==> src/rtl/ddr2_crc_pkg.sv <==
// rtl/ddr2_crc_pkg.sv - shared types and constants for the command CRC/replay front-end
package ddr2_crc_pkg;

  typedef enum logic {
    ST_RUN   = 1'b0,
    ST_DRAIN = 1'b1
  } state_t;

  localparam int CRC_W8 = 8;
  localparam logic [7:0] POLY_CRC8 = 8'h07;

  localparam int CMD_W = 3;
  localparam int SZ_W  = 2;

  // Replay entry packs {retries, crc, sz, cmd, addr} with addr in the low bits.
  localparam int ADDR_LSB = 0;

  function automatic int cmd_lsb(input int aw);
    return aw;
  endfunction

  function automatic int sz_lsb(input int aw);
    return aw + CMD_W;
  endfunction

  function automatic int crc_lsb(input int aw);
    return aw + CMD_W + SZ_W;
  endfunction

  function automatic int retries_lsb(input int aw, input int cw);
    return aw + CMD_W + SZ_W + cw;
  endfunction

endpackage

==> src/rtl/ddr2_cmd_crc_retry_if.sv <==
// rtl/ddr2_cmd_crc_retry_if.sv - host, issue and feedback handshake bundle
interface ddr2_cmd_crc_retry_if #(
  parameter int ADDR_WIDTH = 25,
  parameter int CRC_W      = 8
);
  import ddr2_crc_pkg::*;

  logic [CMD_W-1:0]      host_cmd;
  logic [SZ_W-1:0]       host_sz;
  logic [ADDR_WIDTH-1:0] host_addr;
  logic                  host_cmd_put;
  logic                  host_ready;

  logic [CMD_W-1:0]      ctrl_cmd;
  logic [SZ_W-1:0]       ctrl_sz;
  logic [ADDR_WIDTH-1:0] ctrl_addr;
  logic [CRC_W-1:0]      ctrl_crc;
  logic                  ctrl_cmd_put;
  logic                  ctrl_ready;

  logic                  fb_valid;
  logic                  fb_err;

  modport master (
    output host_cmd, host_sz, host_addr, host_cmd_put, ctrl_ready, fb_valid, fb_err,
    input  host_ready, ctrl_cmd, ctrl_sz, ctrl_addr, ctrl_crc, ctrl_cmd_put
  );

  modport slave (
    input  host_cmd, host_sz, host_addr, host_cmd_put, ctrl_ready, fb_valid, fb_err,
    output host_ready, ctrl_cmd, ctrl_sz, ctrl_addr, ctrl_crc, ctrl_cmd_put
  );

endinterface

==> src/rtl/ddr2_crc_gen.sv <==
// rtl/ddr2_crc_gen.sv - combinational MSB-first CRC, bitwise LFSR fully unrolled
module ddr2_crc_gen
  import ddr2_crc_pkg::*;
#(
  parameter int               DATA_W   = 30,
  parameter int               CRC_W    = CRC_W8,
  parameter logic [CRC_W-1:0] CRC_POLY = POLY_CRC8,
  parameter logic [CRC_W-1:0] CRC_INIT = '0
) (
  input  logic [DATA_W-1:0] data,
  output logic [CRC_W-1:0]  crc
);

  always_comb begin
    crc = CRC_INIT;
    for (int i = DATA_W - 1; i >= 0; i--) begin
      if (crc[CRC_W-1] ^ data[i]) crc = (crc << 1) ^ CRC_POLY;
      else                        crc = crc << 1;
    end
  end

endmodule

==> src/rtl/ddr2_cmd_crc_retry.sv <==
// rtl/ddr2_cmd_crc_retry.sv - command CRC tagging with go-back-N replay buffer
module ddr2_cmd_crc_retry
  import ddr2_crc_pkg::*;
#(
  parameter int               ADDR_WIDTH = 25,
  parameter int               DEPTH      = 8,
  parameter int               CRC_W      = CRC_W8,
  parameter logic [CRC_W-1:0] CRC_POLY   = POLY_CRC8,
  parameter logic [CRC_W-1:0] CRC_INIT   = '0,
  parameter int               MAX_RETRY  = 3
) (
  input  logic                  clk,
  input  logic                  reset,
  ddr2_cmd_crc_retry_if.slave   bus,
  output logic [15:0]           retry_total,
  output logic                  fatal_err,
  output logic [ADDR_WIDTH-1:0] fatal_addr,
  output logic                  proto_err
);

  localparam int IDX_W     = $clog2(DEPTH);
  localparam int PTR_W     = IDX_W + 1;
  localparam int RETRY_W   = $clog2(MAX_RETRY + 1);
  localparam int DATA_W    = CMD_W + SZ_W + ADDR_WIDTH;
  localparam int CMD_LSB   = cmd_lsb(ADDR_WIDTH);
  localparam int SZ_LSB    = sz_lsb(ADDR_WIDTH);
  localparam int CRC_LSB   = crc_lsb(ADDR_WIDTH);
  localparam int RETRY_LSB = retries_lsb(ADDR_WIDTH, CRC_W);
  localparam int ENTRY_W   = RETRY_LSB + RETRY_W;

  logic [ENTRY_W-1:0] mem [DEPTH];

  state_t                state, state_n;
  logic [PTR_W-1:0]      wr_ptr, iss_ptr, ack_ptr, drain_cnt;
  logic [PTR_W-1:0]      wr_n, iss_n, ack_n, drain_n;
  logic [15:0]           retry_total_n;
  logic                  fatal_err_n, proto_err_n;
  logic [ADDR_WIDTH-1:0] fatal_addr_n;

  logic [PTR_W-1:0]      used, inflight, pending;
  logic [IDX_W-1:0]      wr_idx, iss_idx, ack_idx;
  logic [CRC_W-1:0]      host_crc;
  logic [RETRY_W-1:0]    ack_retries;
  logic [ADDR_WIDTH-1:0] ack_addr;
  logic                  do_write, xfer, can_retry, rewind;

  ddr2_crc_gen #(
    .DATA_W   (DATA_W),
    .CRC_W    (CRC_W),
    .CRC_POLY (CRC_POLY),
    .CRC_INIT (CRC_INIT)
  ) u_crc (
    .data ({bus.host_cmd, bus.host_sz, bus.host_addr}),
    .crc  (host_crc)
  );

  assign used     = wr_ptr - ack_ptr;
  assign inflight = iss_ptr - ack_ptr;
  assign pending  = wr_ptr - iss_ptr;
  assign wr_idx   = wr_ptr[IDX_W-1:0];
  assign iss_idx  = iss_ptr[IDX_W-1:0];
  assign ack_idx  = ack_ptr[IDX_W-1:0];

  assign ack_retries = mem[ack_idx][RETRY_LSB +: RETRY_W];
  assign ack_addr    = mem[ack_idx][ADDR_LSB +: ADDR_WIDTH];
  assign can_retry   = ack_retries < RETRY_W'(MAX_RETRY);

  assign bus.host_ready = (used != PTR_W'(DEPTH));
  assign do_write       = bus.host_cmd_put & bus.host_ready;

  // A replay rewinds iss this cycle, so any issue that would collide is withheld.
  assign rewind = (state == ST_RUN) & bus.fb_valid & bus.fb_err & (inflight != '0) & can_retry;

  assign bus.ctrl_cmd_put = (state == ST_RUN) & (pending != '0) & ~rewind;
  assign bus.ctrl_cmd     = mem[iss_idx][CMD_LSB +: CMD_W];
  assign bus.ctrl_sz      = mem[iss_idx][SZ_LSB +: SZ_W];
  assign bus.ctrl_addr    = mem[iss_idx][ADDR_LSB +: ADDR_WIDTH];
  assign bus.ctrl_crc     = mem[iss_idx][CRC_LSB +: CRC_W];
  assign xfer             = bus.ctrl_cmd_put & bus.ctrl_ready;

  always_comb begin
    state_n       = state;
    wr_n          = wr_ptr;
    iss_n         = iss_ptr;
    ack_n         = ack_ptr;
    drain_n       = drain_cnt;
    retry_total_n = retry_total;
    fatal_err_n   = fatal_err;
    fatal_addr_n  = fatal_addr;
    proto_err_n   = proto_err;

    if (do_write) wr_n = wr_ptr + PTR_W'(1);
    if (bus.host_cmd_put && !bus.host_ready) proto_err_n = 1'b1;
    if (xfer) iss_n = iss_ptr + PTR_W'(1);

    case (state)
      ST_RUN: begin
        if (bus.fb_valid) begin
          if (inflight == '0) begin
            proto_err_n = 1'b1;
          end else if (!bus.fb_err) begin
            ack_n = ack_ptr + PTR_W'(1);
          end else if (can_retry) begin
            if (retry_total != 16'hFFFF) retry_total_n = retry_total + 16'd1;
            if (inflight == PTR_W'(1)) begin
              iss_n = ack_ptr;
            end else begin
              drain_n = inflight - PTR_W'(1);
              state_n = ST_DRAIN;
            end
          end else begin
            ack_n       = ack_ptr + PTR_W'(1);
            fatal_err_n = 1'b1;
            if (!fatal_err) fatal_addr_n = ack_addr;
          end
        end
      end
      ST_DRAIN: begin
        // Feedback for commands issued after the failed one is stale; count it off.
        if (bus.fb_valid) begin
          if (drain_cnt == PTR_W'(1)) begin
            drain_n = '0;
            iss_n   = ack_ptr;
            state_n = ST_RUN;
          end else begin
            drain_n = drain_cnt - PTR_W'(1);
          end
        end
      end
    endcase
  end

  always_ff @(posedge clk or posedge reset) begin
    if (reset) begin
      state       <= ST_RUN;
      wr_ptr      <= '0;
      iss_ptr     <= '0;
      ack_ptr     <= '0;
      drain_cnt   <= '0;
      retry_total <= '0;
      fatal_err   <= 1'b0;
      fatal_addr  <= '0;
      proto_err   <= 1'b0;
    end else begin
      state       <= state_n;
      wr_ptr      <= wr_n;
      iss_ptr     <= iss_n;
      ack_ptr     <= ack_n;
      drain_cnt   <= drain_n;
      retry_total <= retry_total_n;
      fatal_err   <= fatal_err_n;
      fatal_addr  <= fatal_addr_n;
      proto_err   <= proto_err_n;
    end
  end

  // wr and ack slots never coincide while a retry is possible (used is neither 0 nor full).
  always_ff @(posedge clk) begin
    if (do_write) mem[wr_idx] <= {RETRY_W'(0), host_crc, bus.host_sz, bus.host_cmd, bus.host_addr};
    if (rewind)   mem[ack_idx][RETRY_LSB +: RETRY_W] <= ack_retries + RETRY_W'(1);
  end

endmodule

==> src/flat_wrapper.sv <==
// flat-port wrapper written by rule: the top's interface ports become plain ports
module ddr2_cmd_crc_retry_flat import ddr2_crc_pkg::*;
#(
  parameter int               ADDR_WIDTH = 25,
  parameter int               DEPTH      = 8,
  parameter int               CRC_W      = CRC_W8,
  parameter logic [CRC_W-1:0] CRC_POLY   = POLY_CRC8,
  parameter logic [CRC_W-1:0] CRC_INIT   = '0,
  parameter int               MAX_RETRY  = 3
)
  (clk, reset, retry_total, fatal_err, fatal_addr, proto_err, bus_host_cmd, bus_host_sz, bus_host_addr, bus_host_cmd_put, bus_ctrl_ready, bus_fb_valid, bus_fb_err, bus_host_ready, bus_ctrl_cmd, bus_ctrl_sz, bus_ctrl_addr, bus_ctrl_crc, bus_ctrl_cmd_put);
  ddr2_cmd_crc_retry_if #(.ADDR_WIDTH(ADDR_WIDTH), .CRC_W(CRC_W)) bus_i ();
  input  logic clk;
  input  logic reset;
  output logic [15:0] retry_total;
  output logic fatal_err;
  output logic [ADDR_WIDTH-1:0] fatal_addr;
  output logic proto_err;
  input wire logic [$bits(bus_i.host_cmd)-1:0] bus_host_cmd;
  input wire logic [$bits(bus_i.host_sz)-1:0] bus_host_sz;
  input wire logic [$bits(bus_i.host_addr)-1:0] bus_host_addr;
  input wire logic [$bits(bus_i.host_cmd_put)-1:0] bus_host_cmd_put;
  input wire logic [$bits(bus_i.ctrl_ready)-1:0] bus_ctrl_ready;
  input wire logic [$bits(bus_i.fb_valid)-1:0] bus_fb_valid;
  input wire logic [$bits(bus_i.fb_err)-1:0] bus_fb_err;
  output wire logic [$bits(bus_i.host_ready)-1:0] bus_host_ready;
  output wire logic [$bits(bus_i.ctrl_cmd)-1:0] bus_ctrl_cmd;
  output wire logic [$bits(bus_i.ctrl_sz)-1:0] bus_ctrl_sz;
  output wire logic [$bits(bus_i.ctrl_addr)-1:0] bus_ctrl_addr;
  output wire logic [$bits(bus_i.ctrl_crc)-1:0] bus_ctrl_crc;
  output wire logic [$bits(bus_i.ctrl_cmd_put)-1:0] bus_ctrl_cmd_put;
  assign bus_i.host_cmd = bus_host_cmd;
  assign bus_i.host_sz = bus_host_sz;
  assign bus_i.host_addr = bus_host_addr;
  assign bus_i.host_cmd_put = bus_host_cmd_put;
  assign bus_i.ctrl_ready = bus_ctrl_ready;
  assign bus_i.fb_valid = bus_fb_valid;
  assign bus_i.fb_err = bus_fb_err;
  assign bus_host_ready = bus_i.host_ready;
  assign bus_ctrl_cmd = bus_i.ctrl_cmd;
  assign bus_ctrl_sz = bus_i.ctrl_sz;
  assign bus_ctrl_addr = bus_i.ctrl_addr;
  assign bus_ctrl_crc = bus_i.ctrl_crc;
  assign bus_ctrl_cmd_put = bus_i.ctrl_cmd_put;
  ddr2_cmd_crc_retry #(.ADDR_WIDTH(ADDR_WIDTH), .DEPTH(DEPTH), .CRC_W(CRC_W), .CRC_POLY(CRC_POLY), .CRC_INIT(CRC_INIT), .MAX_RETRY(MAX_RETRY)) u_core (.clk(clk), .reset(reset), .bus(bus_i), .retry_total(retry_total), .fatal_err(fatal_err), .fatal_addr(fatal_addr), .proto_err(proto_err));
endmodule
==> config.mk <==
export PLATFORM = ihp-sg13g2
export DESIGN_NAME = ddr2_cmd_crc_retry_flat
export DESIGN_NICKNAME = d
export VERILOG_FILES = /design/src/rtl/ddr2_crc_pkg.sv /design/src/rtl/ddr2_cmd_crc_retry_if.sv /design/src/rtl/ddr2_crc_gen.sv /design/src/rtl/ddr2_cmd_crc_retry.sv /design/src/flat_wrapper.sv
export SDC_FILE = /design/constraint.sdc
export NUM_CORES = 1
export LEC_CHECK = 0
export ABC_AREA = 1
export BUFFER_PORTS_ARGS = -buffer_cell sg13g2_buf_2
export CAP_MARGIN = 20
export CORE_MARGIN = 18
export CORE_UTILIZATION = 35
export CTS_BUF_LIST = sg13g2_buf_16
export DETAILED_ROUTE_END_ITERATION = 10
export GPL_TIMING_DRIVEN = 0
export REMOVE_ABC_BUFFERS = 1
export SETUP_SLACK_MARGIN = 0.1
export SLEW_MARGIN = 15
export SYNTH_ARGS = -nofsm -noshare
export SYNTH_HDL_FRONTEND = slang
export SYNTH_SLANG_ARGS = --single-unit
==> constraint.sdc <==
create_clock -name clk -period 2.6 [get_ports clk]
set_input_delay 0.26 -clock clk [delete_from_list [all_inputs] [get_ports clk]]
set_output_delay 0.26 -clock clk [all_outputs]
set_load 0.05 [all_outputs]
==> results.md, run 1 <==
## STA
• **Fin. Hold Viols** 0
• **Final Slew Violations** 0
• **worst-margin pin slew** 0.434 ns
• **relative slew slack** 82.7%
• **final critical-path share of the clock period** 92.5%
• **final hold slack** 0.187 ns
• **worst setup skew after layout** 0.0153 ns
• **maximum clock frequency** 0.416 GHz
• **shortest clock period the worst path allows after layout** 2.40 ns
• **count of final setup violators** 0
• **worst setup margin** 0.196 ns
• **max-fanout violation count** 0
• **unrepaired setup endpoints after global routing** true

## Power
• **static leakage** 3.98 uW
• **Internal Power** 18200 uW
• **Max VDD drop** 0.0247 V
• **Pwr per Cell Area** 651 nW/um2
• **fraction of power consumed by the clock network** 17.5%
• **Switch Pwr** 10300 uW
• **sequential fraction of design power** 43.3%
• **fraction of power spent switching nets** 36.0%
• **combinational cell fraction of total power** 39.2%

## Global routing
• **number of global-route vias before repair** 18100
• **Overall Global Routing Usage** 9.98%
• **pin count of the biggest net entering global routing** 9
• **Remaining Overflow, GRT** 0
• **initial antenna violation count** 0
• **global-route wire length before repair** 143 mm

## Clocking
• **count of hold-fix buffers inserted at cts** 0
• **clock sink count** 380
• **clock transition at the register clock pins on the worst setup and hold paths after CTS** 0.03 ns
• **master cell of the clock root buffer** sg13g2_buf_16
• **clock latency reported for the late side of the worst-skew pair** 0.29 ns
• **Longest Clk Path Bufs** 3
• **H-tree depth** 3
• **Inserted Clock Buffers** 57
• **TritonCTS clock tree** done

## Yosys
• **number of distinct library cells after synthesis** 31
• **largest area contributor in the netlist** sg13g2_dfrbpq_1
• **post-synthesis sequential element count** 380
• **Yosys top cell area share** 51.1%
• **cells taking the most area after synthesis** sg13g2_dfrbpq_1 (51%), sg13g2_nand2_1 (8.8%), sg13g2_o21ai_1 (7.6%)
• **post-synthesis instance total** 2356
• **Post-Syn Area** 36400 um2
• **sequential share of the synthesized area** 51.1%
• **total number of yosys warnings** 1
• **mean post-synth cell area** 15.5 um2

## Critical path
• **cell-by-cell listing of the critical path** buf_2 -> buf_2 -> buf_4 -> inv_1 -> buf_4 -> buf_4 -> o21ai_1 -> xnor2_1 -> nand2_2 -> inv_2 -> nor2_2 -> nand2_2 -> inv_4 -> buf_8 -> nor2b_2 -> buf_8
• **signal arrival time at the worst endpoint** 2.14 ns
• **element type at the critical path end** output pin
• **slowest CP cell** sg13g2_xnor2_1
• **delay contributed by the slowest stage of the critical path** 0.19 ns
• **CP required** 2.34 ns
• **startpoint-to-endpoint class of the critical path** reg2out
• **critical path's most frequent cell** sg13g2_buf_4
• **worst-path fanout max** 8
• **CP Launch Type** flip-flop

## Floorplanning
• **row cnt** 85
• **well-tap cell count** 0
• **Die Span Y** 359 um
• **Initial Utilization** 35.2%
• **area of the core region** 103000 um2
• **num ports** 119
• **Total Die Area** 129000 um2
• **Die Span X** 359 um

## Placed design
• **hpwl dp** 76.5 mm
• **routability congestion estimate** 0.487
• **dpl ws** -1.42 ns
• **Port Buffers** 118

## Cells and area
• **share of post-route cells with drive strength above 1** 12.1%
• **Sequential cell area** 18600 um2
• **Layout fillers** 6301
• **number of diodes** 0
• **area of combinational cells with multiple inputs** 15400 um2
• **leading cell type in the layout, fill and taps excluded** sg13g2_nand2_1
• **layout overhead on the synthesized area** 20.0%
• **number of nets in the layout** 2981
• **commonest non-fill, non-tap cells in the layout** sg13g2_nand2_1 (436), sg13g2_dfrbpq_1 (379), sg13g2_tiehi (320)

## Routing
• **remaining number of nets flagged by the antenna check after routing** 0
• **vias after detailed routing** 18500
• **vias per inst** 6.29
• **first-iteration detailed-routing DRC count** 1318
• **final routed wirelength across all metal layers** 101 mm
• **DRC violations left** 0
• **detailed-routing iteration count for the pre-antenna-repair pass** 8
• **Routed wire per std cell** 34.2 um

## Run
• **max-cap violations** 0

## Worst hold path
• **type of the tightest min-delay check** in2reg

## Status
• **status** finished, final reports clean

flip-flops by register name, summed over array words and instances (netlist names):
register and count:
u_core.mem 320, u_core.drain_cnt 4, u_core.ack_ptr 4, u_core.retry_total 16, u_core.fatal_addr 25, u_core.state 1
u_core.fatal_err 1, u_core.proto_err 1, u_core.wr_ptr 4, u_core.iss_ptr 4
power by group through the flow:
stage / Sequential [uW] / Combinational [uW] / Clock (uW)
after global placement: 12700 / 9180 / 0
after global routing: 12500 / 12100 / 5180
after detailed placement: 12300 / 10100 / 0
final: 12300 / 11100 / 4980
after CTS: 12300 / 10700 / 4970
after floorplan: 12400 / 6160 / 0
worst paths after layout:
kind,start,end,slack [ns],cells past startpoint
max,u_core.iss_ptr[2]$_DFF_PP0_,bus_ctrl_cmd_put,0.20,16
min,bus_host_cmd_put,u_core.wr_ptr[0]$_DFFE_PP0P_,0.19,3
max reg2reg,u_core.ack_ptr[2]$_DFFE_PP0P_,u_core.mem[5][32]$_DFFE_PP_,0.22,17
min reg2reg,u_core.mem[5][26]$_DFFE_PP_,u_core.mem[5][26]$_DFFE_PP_,0.29,2
max in group asynchronous,reset,u_core.fatal_addr[9]$_DFFE_PP0P_,1.27,6
min in group asynchronous,reset,u_core.fatal_addr[2]$_DFFE_PP0P_,0.51,3
cell type report:
| type | count | area share [%] |
|---|---|---|
| Clock buffer | 57 | 5.92 |
| Clock inverter | 1 | 0.0249 |
| Inverter | 152 | 2.00 |
| Multi-Input combinational cell | 1633 | 35.2 |
| Sequential cell | 380 | 42.6 |
| Tie cell | 320 | 5.32 |
| Timing Repair Buffer | 401 | 8.98 |
logic make-up after synthesis:
kind of cell | synth area share [%]
AOI/OAI and AO/OA | 17.7
xor gates and xnor gates | 3.63
buffers and inverters | 6.91
DFF | 51.1
muxes | 1.74
other | 0.0199
and+or+nand+nor | 18.9
critical path: cells and delay by family (launching register included):
kind	cells	cell delay [ns]
buffers and inverters	10	1.05
AND/OR/NAND/NOR	4	0.32
XOR/XNOR	1	0.19
flip-flops	1	0.17
AO/OA/AOI/OAI	1	0.12
cells in the mapped netlist:
master	n
sg13g2_buf_1	155
sg13g2_nor2_1	152
sg13g2_a22oi_1	82
sg13g2_tiehi	1
sg13g2_nor3_1	6
sg13g2_nor2_2	1
sg13g2_nor4_1	1
sg13g2_buf_4	11
sg13g2_inv_2	6
sg13g2_nand2_1	440
sg13g2_inv_4	3
sg13g2_a221oi_1	74
sg13g2_xnor2_1	76
sg13g2_nand3b_1	2
sg13g2_nand2b_1	68
sg13g2_nand2_2	44
sg13g2_buf_2	13
sg13g2_nor2b_1	5
sg13g2_nand4_1	21
sg13g2_a21o_1	5
sg13g2_nand3_1	110
sg13g2_a21oi_1	183
sg13g2_inv_1	143
sg13g2_xor2_1	15
sg13g2_and2_1	3
sg13g2_dfrbpq_1	380
sg13g2_buf_8	11
sg13g2_mux2_1	35
sg13g2_o21ai_1	304
sg13g2_and3_1	4
sg13g2_nand2b_2	2
stage by stage:
step,area [um2],util (%),setup TNS [ns],total power (uW),std cells
floorplan,37100,-,-157.18,18600,2485
global placement,38100,36.9,-974.62,21900,2603
detailed placement,40000,38.7,-132.12,22500,2866
CTS,43300,41.8,0,27900,2931
global route,43700,42.2,0,29700,2944
finish,43700,42.2,0,28500,2944
what timing repair did:
item / in CTS / in global routing
pin swaps: 10 / 13
endpoints found under the setup margin: 403 / 190
endpoints found under the hold margin: 0 / 0
setup buffers: 8 / 14
gates resized for setup: 157 / 56
metal layers:
| layer | GRT usage, % | vias to the layer above | wire length (um) |
|---|---|---|---|
| Metal3 | 18.8 | 663 | 52100 |
| Metal1 | - | 9109 | - |
| Metal4 | 0.355 | 17 | 5040 |
| Metal5 | 0.0480 | - | 222 |
| Metal2 | 20.8 | 8720 | 43500 |
Power figures use the tool's default switching activity.
==> run 2: changes to the inputs <==
--- a/config.mk
+++ b/config.mk
@@ -5,7 +5,7 @@
 export SDC_FILE = /design/constraint.sdc
 export NUM_CORES = 1
 export LEC_CHECK = 0
-export ABC_AREA = 1
+export ABC_AREA = 0
 export BUFFER_PORTS_ARGS = -buffer_cell sg13g2_buf_2
 export CAP_MARGIN = 20
 export CORE_MARGIN = 18
@@ -13,6 +13,7 @@
 export CTS_BUF_LIST = sg13g2_buf_16
 export DETAILED_ROUTE_END_ITERATION = 10
 export GPL_TIMING_DRIVEN = 0
+export RECOVER_POWER = 100
 export REMOVE_ABC_BUFFERS = 1
 export SETUP_SLACK_MARGIN = 0.1
 export SLEW_MARGIN = 15
==> run 2 against run 1 <==
  * Non-clock buffer count shrank 80
  * Count of clock-buffer cells in the layout is the same
  * Cell count shrank 29%
  * Fmax grew 1.1%
  * Area after synthesis shrank 2.1%
  * Clock skew shrank 0.0091 ns
  * Sequential cell count is the same
  * Hold slack lost 0.0076 ns
  * Clock power shrank 1%
  * Critical path depth shrank 4
  * Die area shrank 1.9%
  * Wire length shrank 20%
  * Critical endpoint is now u_core.mem[0][28]$_DFFE_PP_
  * Largest power group unchanged
==> results.md, run 2 <==
## Clocking
• **TritonCTS clock tree** done
• **clock transition at the register clock pins on the worst setup and hold paths after CTS** 0.03 ns
• **clock sink count** 380
• **clock latency reported for the late side of the worst-skew pair** 0.28 ns
• **H-tree depth** 3
• **Longest Clk Path Bufs** 3
• **master cell of the clock root buffer** sg13g2_buf_16
• **Inserted Clock Buffers** 57

## STA
• **setup TNS after final layout** 0 ns
• **worst-margin pin slew** 0.494 ns
• **count of final setup violators** 0
• **worst setup skew after layout** 0.00621 ns
• **Final Slew Violations** 0
• **shortest clock period the worst path allows after layout** 2.38 ns
• **unrepaired setup endpoints after global routing** false
• **final critical-path share of the clock period** 91.5%
• **Fin. Hold Viols** 0
• **relative slew slack** 80.3%
• **maximum clock frequency** 0.420 GHz
• **max-fanout violation count** 0

## Power
• **Total Power** 27700 uW
• **Max VDD drop** 0.0149 V
• **static leakage** 4.00 uW
• **Pwr per Cell Area** 667 nW/um2

## Global routing
• **Remaining Overflow, GRT** 0
• **Overall Global Routing Usage** 8.29%
• **number of global-route vias before repair** 14300
• **global-route wire length before repair** 118 mm
• **pin count of the biggest net entering global routing** 9
• **initial antenna violation count** 0

## Yosys
• **post-synthesis sequential element count** 380
• **most repeated cell in the gate-level netlist after synthesis** sg13g2_dfrbpq_1
• **cells taking the most area after synthesis** sg13g2_dfrbpq_1 (52%), sg13g2_mux2_1 (16%), sg13g2_mux4_1 (10%)
• **sequential share of the synthesized area** 52.2%
• **total number of yosys warnings** 1
• **Yosys top cell area share** 52.2%
• **mean post-synth cell area** 22.6 um2
• **number of distinct library cells after synthesis** 33
• **Post-Syn Area** 35600 um2
• **commonest cells in the netlist** sg13g2_dfrbpq_1 (380), sg13g2_mux2_1 (321), sg13g2_o21ai_1 (105)
• **post-synthesis instance total** 1574
• **largest area contributor in the netlist** sg13g2_dfrbpq_1
• **most used flip-flop cell after synthesis** sg13g2_dfrbpq_1

## Critical path
• **signal arrival time at the worst endpoint** 2.54 ns
• **worst-path fanout max** 8
• **element type at the critical path end** flip-flop
• **CP Launch Type** flip-flop
• **number of cell instances on the worst register-to-register path** 12
• **CP required** 2.76 ns
• **startpoint-to-endpoint class of the critical path** reg2reg

## Cells and area
• **commonest non-fill, non-tap cells in the layout** sg13g2_dfrbpq_1 (380), sg13g2_mux2_1 (321), sg13g2_tiehi (320)
• **number of nets in the layout** 2137
• **layout overhead on the synthesized area** 16.6%
• **share of post-route cells with drive strength above 1** 7.67%
• **end-of-flow core utilization** 41.1%
• **leading registers by flop count** u_core.mem x320, u_core.fatal_addr x25, u_core.retry_total x16
• **number of diodes** 0
• **leading cell type in the layout, fill and taps excluded** sg13g2_dfrbpq_1
• **largest register by flop count** u_core.mem
• **Layout fillers** 5954
• **max FFs per register** 320

## Routing
• **first-iteration detailed-routing DRC count** 693
• **final routed wirelength across all metal layers** 80.9 mm
• **vias after detailed routing** 13400
• **vias per inst** 6.38
• **Routed wire per std cell** 38.5 um
• **remaining number of nets flagged by the antenna check after routing** 0
• **detailed-routing iteration count for the pre-antenna-repair pass** 5
• **DRC violations left** 0

## Floorplanning
• **num ports** 119
• **well-tap cell count** 0
• **Die Span Y** 355 um
• **row cnt** 84
• **Total Die Area** 126000 um2
• **area of the core region** 101000 um2
• **Initial Utilization** 35.2%
• **Die Span X** 355 um

## Placed design
• **routability congestion estimate** 0.482
• **hpwl dp** 62.2 mm
• **Port Buffers** 118

## Run
• **max-cap violations** 0

## Status
• **status** finished, final reports clean

## Worst hold path
• **type of the tightest min-delay check** in2reg
• **number of cells on the worst hold path** 2

==> run 2: changes by cell type after synthesis, moves of 104 or more <==
cell,before,now
sg13g2_a21oi_1,183,63
sg13g2_inv_1,143,16
sg13g2_mux2_1,35,321
sg13g2_nand2_1,440,104
sg13g2_nor2_1,152,48
sg13g2_o21ai_1,304,105
==> run 2: per-layer routing <==
| metal | vias up | global-route usage [%] | routed length (um) |
|---|---|---|---|
| Metal1 | 6776 | - | - |
| Metal2 | 6387 | 18.8 | 39700 |
| Metal3 | 230 | 14.6 | 39500 |
| Metal4 | 0 | 0.171 | 1690 |
| Metal5 | - | 0 | 0 |
==> run 2: metrics by stage <==
stage          instance area [um2]  instances  setup WS (ns)  hold WS (ns)
2_1_floorplan                36400       1721          -2.35         0.262
3_3_place_gp                 37500       1839          -4.89         0.272
3_5_place_dp                 38900       2035         -0.532         0.277
4_1_cts                      41600       2097          0.104         0.128
5_1_grt                      41600       2100         0.0521         0.134
6_report                     41600       2100          0.221         0.179
==> run 2: layout make-up <==
| class | instances | area [um2] | area share (%) |
|---|---|---|---|
| flip-flops and latches | 380 | 18600 | 44.8 |
| multi-input cells | 1005 | 15400 | 37.0 |
| clock buffers | 57 | 2590 | 6.22 |
| repair buffers | 321 | 2550 | 6.13 |
| tie cells | 320 | 2320 | 5.59 |
| inverters | 16 | 87.1 | 0.210 |
| clock inverters | 1 | 10.9 | 0.0262 |
==> run 2: final timing paths <==
path | slack (ns) | from | end
max in group asynchronous | 1.16 | reset | u_core.fatal_err$_DFFE_PP0P_
setup / recovery | 0.22 | u_core.ack_ptr[2]$_DFFE_PP0P_ | u_core.mem[0][28]$_DFFE_PP_
setup reg to reg | 0.22 | u_core.ack_ptr[2]$_DFFE_PP0P_ | u_core.mem[0][28]$_DFFE_PP_
hold / removal | 0.18 | bus_host_addr[15] | u_core.mem[5][15]$_DFFE_PP_
min in group asynchronous | 0.49 | reset | u_core.fatal_addr[14]$_DFFE_PP0P_
hold reg to reg | 0.28 | u_core.mem[4][37]$_DFFE_PP_ | u_core.mem[4][37]$_DFFE_PP_
==> run 2: kinds of logic after synthesis <==
family,Yosys count,synth area share (%)
and+or+nand+nor,259,6.04
DFF,380,52.2
xor gates and xnor gates,116,4.72
other,1,0.0204
muxes,417,26.6
buffers and inverters,188,4.58
AOI/OAI and AO/OA,213,5.79
==> run 2: timing repair <==
| item | CTS | global route |
|---|---|---|
| setup endpoints to repair | 188 | 176 |
| hold buffers | 0 | 0 |
| gates cloned | 0 | 0 |
| hold endpoints to repair | 0 | 0 |
| pin swaps | 2 | 2 |
| setup buffers | 4 | 3 |
| gates resized for setup | 31 | 45 |
==> run 2: worst max-delay path: stages (launching register included) <==
cell	delay, ns
sg13g2_dfrbpq_1	0.17
sg13g2_buf_1	0.15
sg13g2_buf_2	0.17
sg13g2_buf_2	0.19
sg13g2_xor2_1	0.10
sg13g2_nor3_1	0.13
sg13g2_and2_1	0.19
sg13g2_nor3_2	0.09
sg13g2_nand2_1	0.13
sg13g2_buf_1	0.22
sg13g2_buf_1	0.29
sg13g2_buf_2	0.23
sg13g2_mux2_1	0.19
==> run 2: where the power goes <==
group	internal, uW	switching [uW]
Sequential	11300	1110
Clock	3190	1730
Combinational	4820	5520
==> run 3: changes to the inputs <==
--- a/config.mk
+++ b/config.mk
@@ -9,10 +9,11 @@
 export BUFFER_PORTS_ARGS = -buffer_cell sg13g2_buf_2
 export CAP_MARGIN = 20
 export CORE_MARGIN = 18
-export CORE_UTILIZATION = 35
+export CORE_UTILIZATION = 60
 export CTS_BUF_LIST = sg13g2_buf_16
 export DETAILED_ROUTE_END_ITERATION = 10
 export GPL_TIMING_DRIVEN = 0
+export PLACE_DENSITY = 0.82
 export RECOVER_POWER = 100
 export REMOVE_ABC_BUFFERS = 1
 export SETUP_SLACK_MARGIN = 0.1
==> constraint.sdc (replaced) <==
create_clock -name clk -period 2.6 [get_ports clk]
set_input_delay 0.13 -clock clk [delete_from_list [all_inputs] [get_ports clk]]
set_output_delay 0.13 -clock clk [all_outputs]
set_load 0.05 [all_outputs]
==> run 3 against run 2 <==
  * Power is essentially flat
  * Clock power about the same
  * First-iteration DRC count grew 42%
  * Fmax decreased by 1.2%
  * Critical path type unchanged
  * Critical endpoint is now u_core.fatal_addr[1]$_DFFE_PP0P_
  * Sequential share of layout area fell by 0.10 points
  * Die area down 38%
  * Global-route usage grew 4.2 points
  * Cell count grew 0.24%
==> results.md, run 3 (synthesized netlist as in run 2, its figures left out) <==
## Global routing
• **Remaining Overflow, GRT** 0
• **number of global-route vias before repair** 14100
• **Overall Global Routing Usage** 12.5%
• **global-route wire length before repair** 112 mm
• **pin count of the biggest net entering global routing** 9
• **initial antenna violation count** 0

## Placed design
• **Port Buffers** 118
• **dpl ws** -0.752 ns
• **hpwl dp** 55.9 mm
• **routability congestion estimate** 0.476
• **placed cell count** 2040

## STA
• **worst setup skew after layout** 0.00676 ns
• **count of final setup violators** 0
• **setup TNS after final layout** 0 ns
• **final critical-path share of the clock period** 92.6%
• **maximum clock frequency** 0.415 GHz
• **shortest clock period the worst path allows after layout** 2.41 ns
• **Fin. Hold Viols** 0
• **unrepaired setup endpoints after global routing** false
• **worst-margin pin slew** 0.532 ns
• **relative slew slack** 78.8%
• **worst setup margin** 0.193 ns
• **Final Slew Violations** 0
• **max-fanout violation count** 0

## Critical path
• **signal arrival time at the worst endpoint** 2.56 ns
• **startpoint-to-endpoint class of the critical path** reg2reg
• **element type at the critical path end** flip-flop
• **worst-path fanout max** 8
• **cell-by-cell listing of the critical path** buf_2 -> buf_4 -> inv_1 -> buf_2 -> buf_1 -> buf_1 -> nor2_1 -> buf_1 -> a221oi_1 -> a21oi_1 -> a21oi_1 -> a21oi_1
• **slowest CP cell** sg13g2_buf_1
• **number of cell instances on the worst register-to-register path** 12
• **CP Launch Type** flip-flop
• **CP required** 2.75 ns
• **delay contributed by the slowest stage of the critical path** 0.31 ns

## Cells and area
• **number of nets in the layout** 2142
• **area of combinational cells with multiple inputs** 15400 um2
• **commonest non-fill, non-tap cells in the layout** sg13g2_dfrbpq_1 (380), sg13g2_mux2_1 (321), sg13g2_tiehi (320)
• **max FFs per register** 320
• **fin cells** 2105
• **share of post-route cells with drive strength above 1** 8.74%
• **leading registers by flop count** u_core.mem x320, u_core.fatal_addr x25, u_core.retry_total x16
• **leading cell type in the layout, fill and taps excluded** sg13g2_dfrbpq_1
• **number of diodes** 0
• **layout overhead on the synthesized area** 16.9%
• **Layout fillers** 2445
• **largest register by flop count** u_core.mem
• **Sequential cell area** 18600 um2

## Clocking
• **clock transition at the register clock pins on the worst setup and hold paths after CTS** 0.03 ns
• **Longest Clk Path Bufs** 3
• **TritonCTS clock tree** done
• **count of hold-fix buffers inserted at cts** 0
• **clock sink count** 380
• **H-tree depth** 3
• **master cell of the clock root buffer** sg13g2_buf_16
• **clock latency reported for the late side of the worst-skew pair** 0.27 ns
• **Inserted Clock Buffers** 57

## Floorplanning
• **Total Die Area** 78200 um2
• **Initial Utilization** 60.5%
• **Die Span X** 280 um
• **area of the core region** 58900 um2
• **num ports** 119
• **well-tap cell count** 0
• **Die Span Y** 280 um
• **row cnt** 64

## Routing
• **remaining number of nets flagged by the antenna check after routing** 0
• **Routed wire per std cell** 35.9 um
• **vias after detailed routing** 13700
• **detailed-routing iteration count for the pre-antenna-repair pass** 4
• **Metal3 WL post-DR** 33.3 mm
• **vias per inst** 6.53
• **DRC violations left** 0
• **amount of wire on Metal4 after detailed routing** 3.08 mm
• **total routed wire length on the Metal2 layer** 39.3 mm
• **first-iteration detailed-routing DRC count** 985
• **final routed wirelength across all metal layers** 75.7 mm

## Power
• **Pwr per Cell Area** 665 nW/um2
• **Max VDD drop** 0.0109 V
• **Total Power** 27700 uW
• **static leakage** 1.39 uW

## Status
• **status** finished, final reports clean

## Worst hold path
• **number of cells on the worst hold path** 2
• **type of the tightest min-delay check** in2reg

## Run
• **max-cap violations** 0

[run 3: cell type report]
class / count / area share [%]
clock buffers: 57 / 6.21
clock inverters: 1 / 0.0261
inverters: 16 / 0.209
multi-input cells: 1005 / 37.0
flip-flops and latches: 380 / 44.7
tie cells: 320 / 5.57
repair buffers: 326 / 6.32
[run 3: per-layer routing]
layer   up-vias  part of all wire (%)  global-route usage, %
Metal3      409                    44                   19.8
Metal2     6557                    52                   30.5
Metal5        -                     0                      0
Metal4        2                   4.1                  0.751
Metal1     6778                     -                      -
[run 3: worst paths after layout]
kind	from	end	slack, ns
setup / recovery	u_core.ack_ptr[0]$_DFFE_PP0P_	u_core.fatal_addr[1]$_DFFE_PP0P_	0.19
hold / removal	bus_host_addr[15]	u_core.mem[5][15]$_DFFE_PP_	0.06
setup reg to reg	u_core.ack_ptr[0]$_DFFE_PP0P_	u_core.fatal_addr[1]$_DFFE_PP0P_	0.19
hold reg to reg	u_core.mem[7][32]$_DFFE_PP_	u_core.mem[7][32]$_DFFE_PP_	0.28
max in group asynchronous	reset	u_core.drain_cnt[3]$_DFFE_PP0P_	1.46
min in group asynchronous	reset	u_core.wr_ptr[2]$_DFFE_PP0P_	0.36
[run 3: metrics by stage]
step | hold WS (ns) | instance area, um2 | utilization, %
2_1_floorplan | 0.250 | 36400 | -
3_3_place_gp | 0.272 | 37500 | 63.7
3_5_place_dp | 0.277 | 38900 | 66.1
4_1_cts | 0.0256 | 41600 | 70.7
5_1_grt | 0.0298 | 41700 | 70.8
6_report | 0.0648 | 41700 | 70.8
[run 3: repair_timing]
action,4_1_cts,5_1_grt
setup buffers,3,4
endpoints found under the setup margin,221,142
hold endpoints to repair,0,0
pin swaps,1,1
gates resized for setup,36,27
[run 3: critical path, delay by kind of cell (launching register included)]
family,cells,cell delay [ns]
compound gates,4,0.61
flops,1,0.17
buf+inv,7,1.27
simple gates,1,0.23
[run 3: where the power goes]
group          internal, uW  switching (uW)  total, uW
logic                  4920            5430      10300
clock network          3190            1710       4900
registers             11300            1140      12500
